$ cat src/rtl/svm_det_collector.sv
// svm_det_collector: threshold-filtered detection FIFO plus per-frame summary behind the HOG+SVM classifier
// Ports: classifier side i_valid/is_person/result/sw_id, storage threshold thresh;
//        host FWFT side o_valid/ready/o_sw_id/o_score/level; frame summary frame_done/frame_cnt/best_*;
//        sticky overflow with ovf_clr. rst is asynchronous active-low.
module svm_det_collector #(
  parameter int FEA_W  = 16,
  parameter int SW_W   = 11,
  parameter int N_SW   = 1200,
  parameter int DEPTH  = 16,
  parameter int ADDR_W = 4
) (
  input  logic              clk,
  input  logic              rst,
  input  logic              i_valid,
  input  logic              is_person,
  input  logic [FEA_W-1:0]  result,
  input  logic [SW_W-1:0]   sw_id,
  input  logic [FEA_W-1:0]  thresh,
  output logic              o_valid,
  input  logic              ready,
  output logic [SW_W-1:0]   o_sw_id,
  output logic [FEA_W-1:0]  o_score,
  output logic [ADDR_W:0]   level,
  output logic              frame_done,
  output logic [SW_W-1:0]   frame_cnt,
  output logic              best_valid,
  output logic [SW_W-1:0]   best_id,
  output logic [FEA_W-1:0]  best_score,
  output logic              overflow,
  input  logic              ovf_clr
);
  localparam logic [SW_W-1:0] LAST = SW_W'(N_SW - 1);
  logic [SW_W+FEA_W-1:0] mem_q [DEPTH];
  logic [ADDR_W-1:0] wr_q, rd_q;
  logic [ADDR_W:0] level_q, level_d;
  logic o_valid_q, ovf_q;
  logic accept, qual, close, pop, full, push, drop, upd;
  logic [SW_W-1:0] acc_cnt_q, acc_cnt_d, acc_bid_q, acc_bid_d;
  logic [FEA_W-1:0] acc_bs_q, acc_bs_d;
  logic acc_bv_q, acc_bv_d;
  logic fd_q, bv_q;
  logic [SW_W-1:0] fc_q, bid_q;
  logic [FEA_W-1:0] bs_q;
  assign accept = i_valid && sw_id <= LAST;
  assign qual = accept && is_person && ($signed(result) >= $signed(thresh));
  assign close = accept && sw_id == LAST;
  assign pop = o_valid_q && ready;
  assign full = level_q == (ADDR_W+1)'(DEPTH);
  // a full FIFO still takes a push when the head leaves in the same cycle
  assign push = qual && (!full || pop);
  assign drop = qual && full && !pop;
  assign level_d = level_q + (ADDR_W+1)'(push) - (ADDR_W+1)'(pop);
  always_comb begin
    acc_cnt_d = (qual && acc_cnt_q != '1) ? acc_cnt_q + SW_W'(1) : acc_cnt_q;
    // strict greater-than keeps the earlier window on a tie
    upd = accept && is_person && (!acc_bv_q || $signed(result) > $signed(acc_bs_q));
    acc_bv_d = acc_bv_q || (accept && is_person);
    acc_bid_d = upd ? sw_id : acc_bid_q;
    acc_bs_d = upd ? result : acc_bs_q;
  end
  always_ff @(posedge clk) if (push) mem_q[wr_q] <= {sw_id, result};
  always_ff @(posedge clk or negedge rst) begin
    if (!rst) begin
      wr_q <= '0;
      rd_q <= '0;
      level_q <= '0;
      o_valid_q <= 1'b0;
      ovf_q <= 1'b0;
      acc_cnt_q <= '0;
      acc_bv_q <= 1'b0;
      acc_bid_q <= '0;
      acc_bs_q <= '0;
      fd_q <= 1'b0;
      fc_q <= '0;
      bv_q <= 1'b0;
      bid_q <= '0;
      bs_q <= '0;
    end else begin
      wr_q <= wr_q + ADDR_W'(push);
      rd_q <= rd_q + ADDR_W'(pop);
      level_q <= level_d;
      o_valid_q <= level_d != '0;
      ovf_q <= drop || (ovf_q && !ovf_clr);
      fd_q <= close;
      acc_cnt_q <= close ? '0 : acc_cnt_d;
      acc_bv_q <= close ? 1'b0 : acc_bv_d;
      acc_bid_q <= close ? '0 : acc_bid_d;
      acc_bs_q <= close ? '0 : acc_bs_d;
      if (close) begin
        fc_q <= acc_cnt_d;
        bv_q <= acc_bv_d;
        bid_q <= acc_bid_d;
        bs_q <= acc_bs_d;
      end
    end
  end
  // head is forced to zero while empty so reset and drained states read as zero
  assign o_valid = o_valid_q;
  assign o_sw_id = o_valid_q ? mem_q[rd_q][FEA_W +: SW_W] : '0;
  assign o_score = o_valid_q ? mem_q[rd_q][FEA_W-1:0] : '0;
  assign level = level_q;
  assign overflow = ovf_q;
  assign frame_done = fd_q;
  assign frame_cnt = fc_q;
  assign best_valid = bv_q;
  assign best_id = bid_q;
  assign best_score = bs_q;
endmodule

$ cat config.mk
export PLATFORM = ihp-sg13g2
export DESIGN_NAME = svm_det_collector
export DESIGN_NICKNAME = d
export VERILOG_FILES = /design/src/rtl/svm_det_collector.sv
export SDC_FILE = /design/constraint.sdc
export NUM_CORES = 1
export LEC_CHECK = 0
export ABC_AREA = 0
export BUFFER_PORTS_ARGS = -buffer_cell sg13g2_buf_1
export CORE_MARGIN = 18
export CORE_UTILIZATION = 45
export DETAILED_ROUTE_END_ITERATION = 8
export GPL_ROUTABILITY_DRIVEN = 0
export SKIP_CTS_REPAIR_TIMING = 1
export SLEW_MARGIN = 20
export SYNTH_ARGS = -nofsm -noshare
export SYNTH_HDL_FRONTEND = slang
export SYNTH_SLANG_ARGS = --single-unit
$ cat constraint.sdc
create_clock -name clk -period 2.3 [get_ports clk]
set_input_delay 0.345 -clock clk [delete_from_list [all_inputs] [get_ports clk]]
set_output_delay 0.345 -clock clk [all_outputs]
set_load 0.1 [all_outputs]
==> summary.md, run 1 <==
| Metric | Value |
|---|---|
| Area of the mapped netlist | 45200 µm² |
| CP Max Fanout | 8 |
| FF-to-FF path depth | 9 |
| CTS Buf Count | 83 |
| Post-DP HPWL | 68200 µm |
| Largest net degree at the start of global routing | 17 |
| Fin Setup TNS | 0 ns |
| # nets final | 2650 |
| Initial DRC Count | 866 |
| CTS Sinks | 526 |
| N_taps | 0 |
| Post-synth top cells | 526 x dfrbpq_1, 333 x mux2_1, 179 x o21ai_1 |
| Final period util | 91.5% |
| Max Buffers Root-to-Sink | 3 |
| VDD IR-drop max | 12600 µV |
| TritonRoute pass-1 iters | 5 |
| Drt drc | 0 |
| TritonCTS clock tree | done |
| PwrDens | 588 nW/µm² |
| Die X | 353 µm |
| Kind of critical path | reg -> out |
| Synthesis-to-finish area growth | 21.7% |
| Yosys top cell by area | dfrbpq_1 |
| Share of cells above drive strength 1 | 10.5% |
| Vias per std cell | 6.14 |
| Worst slew pin tran | 0.521 ns |
| Port bufs | 122 |
| Max Cap Viol | 0 |
| Peak Freq | 0.475 GHz |
| Hold crit path type | in -> reg |
| Top post-synthesis cells by area | dfrbpq_1 57%, mux2_1 13%, mux4_1 11% |
| Via count | 16000 |
| Placed instance count | 2516 |
| Share of the synthesized area in the top cell type | 57.0% |
| Max Slew Vio Count | 0 |
| Initial antenna violation count | 0 |
| Worst EP arrival | 1.76 ns |
| Worst Setup SP | rd_q[1] |
| Final Setup Violations | 0 |
| Failing checks | fanout limit |
| Clk Latency, worst-skew pair | 0.34 ns |
| CP Launch Type | flip-flop |
| Final hold violations | 0 |
| Reg-to-reg endpoint | best_score[9] |
| Rows | 83 |
| Root Buffer | buf_16 |
| Overall Power | 0.0323 W |
| Ant. Diodes | 0 |
| Most common cell in the synthesized netlist | dfrbpq_1 |
| Vias in the first global route | 17200 |
| Relative slew slack | 79.2% |
| HP Start | ovf_clr |
| Grt ovf | 0 |
| Critical Path RT | 1.96 ns |
| Depth of the CTS H-tree | 4 |
| Hold Crit Depth | 3 |
| Core Util, Final | 55.4% |
| Post-layout min period | 2.10 ns |
| Clk_skew | 0.0162 ns |
| Worst Hold Path EP | overflow |
| CP endpoint kind | output pin |
| Post-DRT Antenna Nets | 0 |
| Status | finished, violations left |
| Die ar. | 125000 µm² |
| Fill cells | 4956 |
| Number of placed I/O pins | 123 |
| Warnings from Yosys | 1 |
| Initial Utilization | 45.5% |
| Fin cells | 2614 |
| Reg-to-reg setup timing slack | 0.52 ns |
| Average size of a mapped cell | 24.3 µm² |
| RSZ-0062 raised after global routing | no |
| GRT Total Usage | 9.30% |
| Reg2reg start | acc_bs_q[7] |
| DRT Wirelength | 89100 µm |
| Seq/Total Area, Yosys | 57.0% |
| WL/cell | 34.1 µm |
| Max-fanout violation count | 1 |
| Seq cells post-synth | 526 |
| Netlist cell types | 39 |
| Cells after synthesis | 1861 |
| Die Ht | 353 µm |
| Leakage power | 3180 nW |
| Global-route wire length before repair | 134000 µm |
| Reg clk slew, reported paths | 0.03 ns |
| Commonest register cell after synthesis | dfrbpq_1 |
| Core area | 99200 µm² |
where the power goes:
group | switching, W | internal (W)
Combinational | 0.00320 | 0.00424
Sequential | 0.000822 | 0.0151
Clock | 0.00287 | 0.00612
critical path: stages (launching register included):
cell      delay [ns]
dfrbpq_1        0.35
buf_4           0.28
buf_1           0.22
mux4_1          0.32
and2_1          0.11
buf_4           0.14
registers in the layout (all words and copies together) (netlist names):
name / flops
acc_bid_q: 11
acc_bs_q: 16
acc_bv_q: 1
acc_cnt_q: 11
best_id: 11
best_score: 16
best_valid: 1
frame_cnt: 11
frame_done: 1
level: 5
mem_q: 432
o_valid: 1
overflow: 1
rd_q: 4
wr_q: 4
kinds of logic (layout without fill, tap and decap cells):
| group | Yosys count | in the layout | synth area share, % |
|---|---|---|---|
| DFF | 526 | 526 | 57.0 |
| muxes | 468 | 468 | 24.8 |
| and+or+nand+nor | 381 | 381 | 7.19 |
| buffers and inverters | 236 | 558 | 5.56 |
| AOI/OAI and AO/OA | 222 | 222 | 4.57 |
| xor gates and xnor gates | 27 | 27 | 0.868 |
| other | 1 | 432 | 0.0161 |
placed cells by master (no fill, tap or decap), types with 5 or more instances in the layout:
| cell type | Yosys | routed |
|---|---|---|
| and2_1 | 52 | 52 |
| a22oi_1 | 7 | 7 |
| nand3b_1 | 6 | 6 |
| buf_4 | 35 | 59 |
| buf_8 | 27 | 42 |
| inv_1 | 25 | 25 |
| nand2_2 | 5 | 5 |
| tiehi | 1 | 432 |
| buf_2 | 38 | 51 |
| nand3_1 | 14 | 14 |
| mux2_1 | 333 | 333 |
| nand4_1 | 24 | 24 |
| nor2_1 | 24 | 24 |
| nand2b_1 | 34 | 34 |
| o21ai_1 | 179 | 179 |
| mux4_1 | 135 | 135 |
| a221oi_1 | 5 | 5 |
| nor4_1 | 5 | 5 |
| buf_1 | 102 | 269 |
| and3_1 | 6 | 6 |
| nor3_1 | 5 | 5 |
| nand2_1 | 178 | 178 |
| xnor2_1 | 15 | 15 |
| a21oi_1 | 28 | 28 |
| buf_16 | 2 | 104 |
| nor2b_1 | 16 | 16 |
| xor2_1 | 12 | 12 |
| dfrbpq_1 | 526 | 524 |
| inv_2 | 6 | 7 |
how the worst max path moves through the flow:
stage | to | cells after the start | slack, ns
floorplan | o_score[0] | 6 | 0.46
finish | o_sw_id[9] | 5 | 0.20
CTS | o_sw_id[4] | 5 | 0.002
global route | o_score[13] | 6 | 0.003
detailed placement | mem_q[5][12] | 13 | -0.05
global placement | mem_q[14][26] | 11 | -0.03
routing by layer:
layer | routed length [µm] | GRT usage [%]
Metal5 | 49 | 0
Metal4 | 1910 | 0.0946
Metal3 | 40800 | 15.6
Metal2 | 46400 | 22.1
layout make-up:
type | count | area (µm²) | share of cell area, %
clock inverter | 1 | 7.26 | 0.0132
tie | 432 | 3140 | 5.70
multi-input combinational | 1098 | 16900 | 30.7
clock buffer | 97 | 4400 | 8.00
sequential | 526 | 25800 | 46.9
inverter | 32 | 191 | 0.347
timing repair buffer | 428 | 4580 | 8.33
stage by stage:
stage / worst slack (ns) / area (µm²) / hold slack [ns]
CTS: 0.00156 / 55000 / 0.190
floorplan: 0.457 / 48300 / 0.262
global route: 0.00295 / 55000 / 0.168
finish: 0.195 / 55000 / 0.246
global placement: -0.0267 / 50600 / 0.271
detailed placement: -0.0507 / 50600 / 0.275
Note: power is estimated with default switching activity, not from simulation.
==> run 2, diff against run 1 <==
Settings changed: CORE_ASPECT_RATIO set to 2, PLACE_DENSITY set to 0.76.
==> run 2 against run 1 <==
Effect of this change:
- the flow still finishes with violations (fanout limit)
- total power up 0.56%
- final cell count about the same
- clock power about the same
- clock skew down 0.0040 ns
- critical path type unchanged
- highest routed layer is now Metal4
- sequential power about the same
- critical path depth up 1
- worst hold slack worse by 0.020 ns
- register-to-register slack worse by 0.13 ns
- via count up 6.3%
- sequential share of layout area up 0.38 points
==> summary.md, run 2 (synthesis gave the netlist of run 1 again) <==
| Metric | Value |
|---|---|
| Status | finished, violations left (unchanged) |
| Failing checks | fanout limit (unchanged) |
| TritonRoute pass-1 iters | 5 (unchanged) |
| Share of cells above drive strength 1 | 9.52% (was 10.5%) |
| Most common cell after layout, fill and taps aside | dfrbpq_1 (unchanged) |
| RSZ-0062 raised after global routing | no (unchanged) |
| VDD IR-drop max | 13700 µV (was 12600 µV) |
| CP delay by family, top | buffers and inverters (unchanged) |
| Peak Freq | 0.463 GHz (was 0.475 GHz) |
| Hold crit path type | in -> reg (unchanged) |
| Commonest non-fill, non-tap cells in the layout | 526 x dfrbpq_1, 432 x tiehi, 333 x mux2_1, 294 x buf_1, 179 x o21ai_1 (was 524 x dfrbpq_1, 432 x tiehi, 333 x mux2_1, 269 x buf_1, 179 x o21ai_1) |
| Grt ovf | 0 (unchanged) |
| Vias per std cell | 6.52 (was 6.14) |
| Number of placed I/O pins | 123 (unchanged) |
| Die Ht | 484 µm (was 353 µm) |
| CP max stage cell | dfrbpq_1 (unchanged) |
| Post-DRT Antenna Nets | 0 (unchanged) |
| Initial DRC Count | 1046 (was 866) |
| Final hold violations | 0 (unchanged) |
| CTS Buf Count | 83 (unchanged) |
| Via count | 17100 (was 16000) |
| Setup ws final | 0.138 ns (was 0.195 ns) |
| CP Launch Type | flip-flop (unchanged) |
| Depth of the CTS H-tree | 4 (unchanged) |
| Max Buffers Root-to-Sink | 3 (unchanged) |
| Ant. Diodes | 0 (unchanged) |
| Reg clk slew, reported paths | 0.02 ns (was 0.03 ns) |
| Max Cap Viol | 0 (unchanged) |
| Die X | 260 µm (was 353 µm) |
| Worst slew pin tran | 0.472 ns (was 0.521 ns) |
| Post-DP HPWL | 74500 µm (was 68200 µm) |
| Rows | 118 (was 83) |
| CTS Sinks | 526 (unchanged) |
| Pre-CTS WS | -0.0361 ns (was -0.0507 ns) |
| Critical Path RT | 1.96 ns (about the same) |
| Max reg flops | 432 (unchanged) |
| Leakage power | 3250 nW (was 3180 nW) |
| Post-layout min period | 2.16 ns (was 2.10 ns) |
| Global-route wire length before repair | 140000 µm (was 134000 µm) |
| Vias in the first global route | 17300 (was 17200) |
| Placed instance count | 2517 (was 2516) |
| Root Buffer | buf_16 (unchanged) |
| Final Setup Violations | 0 (unchanged) |
| Largest Register | mem_q (unchanged) |
| # nets final | 2651 (was 2650) |
| Drt drc | 0 (unchanged) |
| Worst EP arrival | 1.82 ns (was 1.76 ns) |
| Clk_skew | 0.0122 ns (was 0.0162 ns) |
| Final period util | 94.0% (was 91.5%) |
| Core area | 99800 µm² (was 99200 µm²) |
| Max Slew Vio Count | 0 (unchanged) |
| Max-fanout violation count | 1 (unchanged) |
| DR top layer | Metal4 (was Metal5) |
| TritonCTS clock tree | done (unchanged) |
| Crit-path max cell delay | 0.28 ns (was 0.35 ns) |
| GRT Total Usage | 9.86% (was 9.30%) |
| Relative slew slack | 81.2% (was 79.2%) |
| WL/cell | 36.6 µm (was 34.1 µm) |
| N_taps | 0 (unchanged) |
| Largest net degree at the start of global routing | 17 (unchanged) |
| Initial Utilization | 45.3% (was 45.5%) |
| Kind of critical path | reg -> out (unchanged) |
| Synthesis-to-finish area growth | 20.7% (was 21.7%) |
| Fin cells | 2615 (was 2614) |
| PwrDens | 596 nW/µm² (was 588 nW/µm²) |
| Port bufs | 122 (unchanged) |
| Buffers and inverters on the worst path | 3 (unchanged) |
| Metal4 WL | 6330 µm (was 1910 µm) |
| Clk Latency, worst-skew pair | 0.33 ns (was 0.34 ns) |
| Initial antenna violation count | 0 (unchanged) |
| Wire length on Metal3 | 34400 µm (was 40800 µm) |
| Overall Power | 0.0325 W (was 0.0323 W) |
| CP endpoint kind | output pin (unchanged) |
| DRT Wirelength | 95800 µm (was 89100 µm) |
| Cells along the critical path | buf_2, buf_2, mux4_1, mux4_1, and2_1, buf_8 (was buf_4, buf_1, mux4_1, and2_1, buf_4) |
| CP Max Fanout | 8 (unchanged) |
| Wl on Metal2 | 55000 µm (was 46400 µm) |
| Die ar. | 126000 µm² (was 125000 µm²) |
-- run 2: worst paths after layout --
kind	from	endpoint	slack, ns	depth (start not counted)
setup / recovery	rd_q[2]	o_score[5]	0.14	6
hold / removal	ovf_clr	overflow	0.23	3
setup reg to reg	acc_bs_q[11]	acc_bid_q[10]	0.39	11
hold reg to reg	mem_q[0][20]	mem_q[0][20]	0.28	2
max in group asynchronous	rst	acc_bid_q[0]	1.28	4
min in group asynchronous	rst	acc_bs_q[7]	0.52	2
-- run 2: per-stage QoR --
| stage | utilization [%] | setup TNS [ns] | hold WS, ns | instance area, µm² |
|---|---|---|---|---|
| 2_1_floorplan | - | 0 | 0.262 | 48300 |
| 3_3_place_gp | 50.2 | -0.910 | 0.271 | 50100 |
| 3_5_place_dp | 50.2 | -1.07 | 0.275 | 50100 |
| 4_1_cts | 54.6 | 0 | 0.171 | 54500 |
| 5_1_grt | 54.7 | 0 | 0.154 | 54500 |
| 6_report | 54.7 | 0 | 0.226 | 54500 |
-- run 2: layer usage --
metal | vias up | GRT usage (%)
Metal1 | 8272 | -
Metal2 | 8176 | 27.6
Metal3 | 610 | 12.5
Metal4 | 0 | 1.09
Metal5 | - | 0
-- run 2: final cells by class --
class | count | area, µm²
clock buffers | 97 | 4400
clock inverters | 1 | 7.26
fillers | 4934 | 45200
inverters | 32 | 191
multi-input cells | 1098 | 16900
flip-flops and latches | 526 | 25800
tie cells | 432 | 3140
repair buffers | 429 | 4140
-- run 2: tightest hold or removal path, cell delays in order --
cell,delay [ns]
buf_1,0.05
nand2b_1,0.08
o21ai_1,0.05
-- run 2: where the power goes --
part / internal [W] / switching, W
logic: 0.00421 / 0.00335
clock network: 0.00612 / 0.00289
registers: 0.0151 / 0.000850
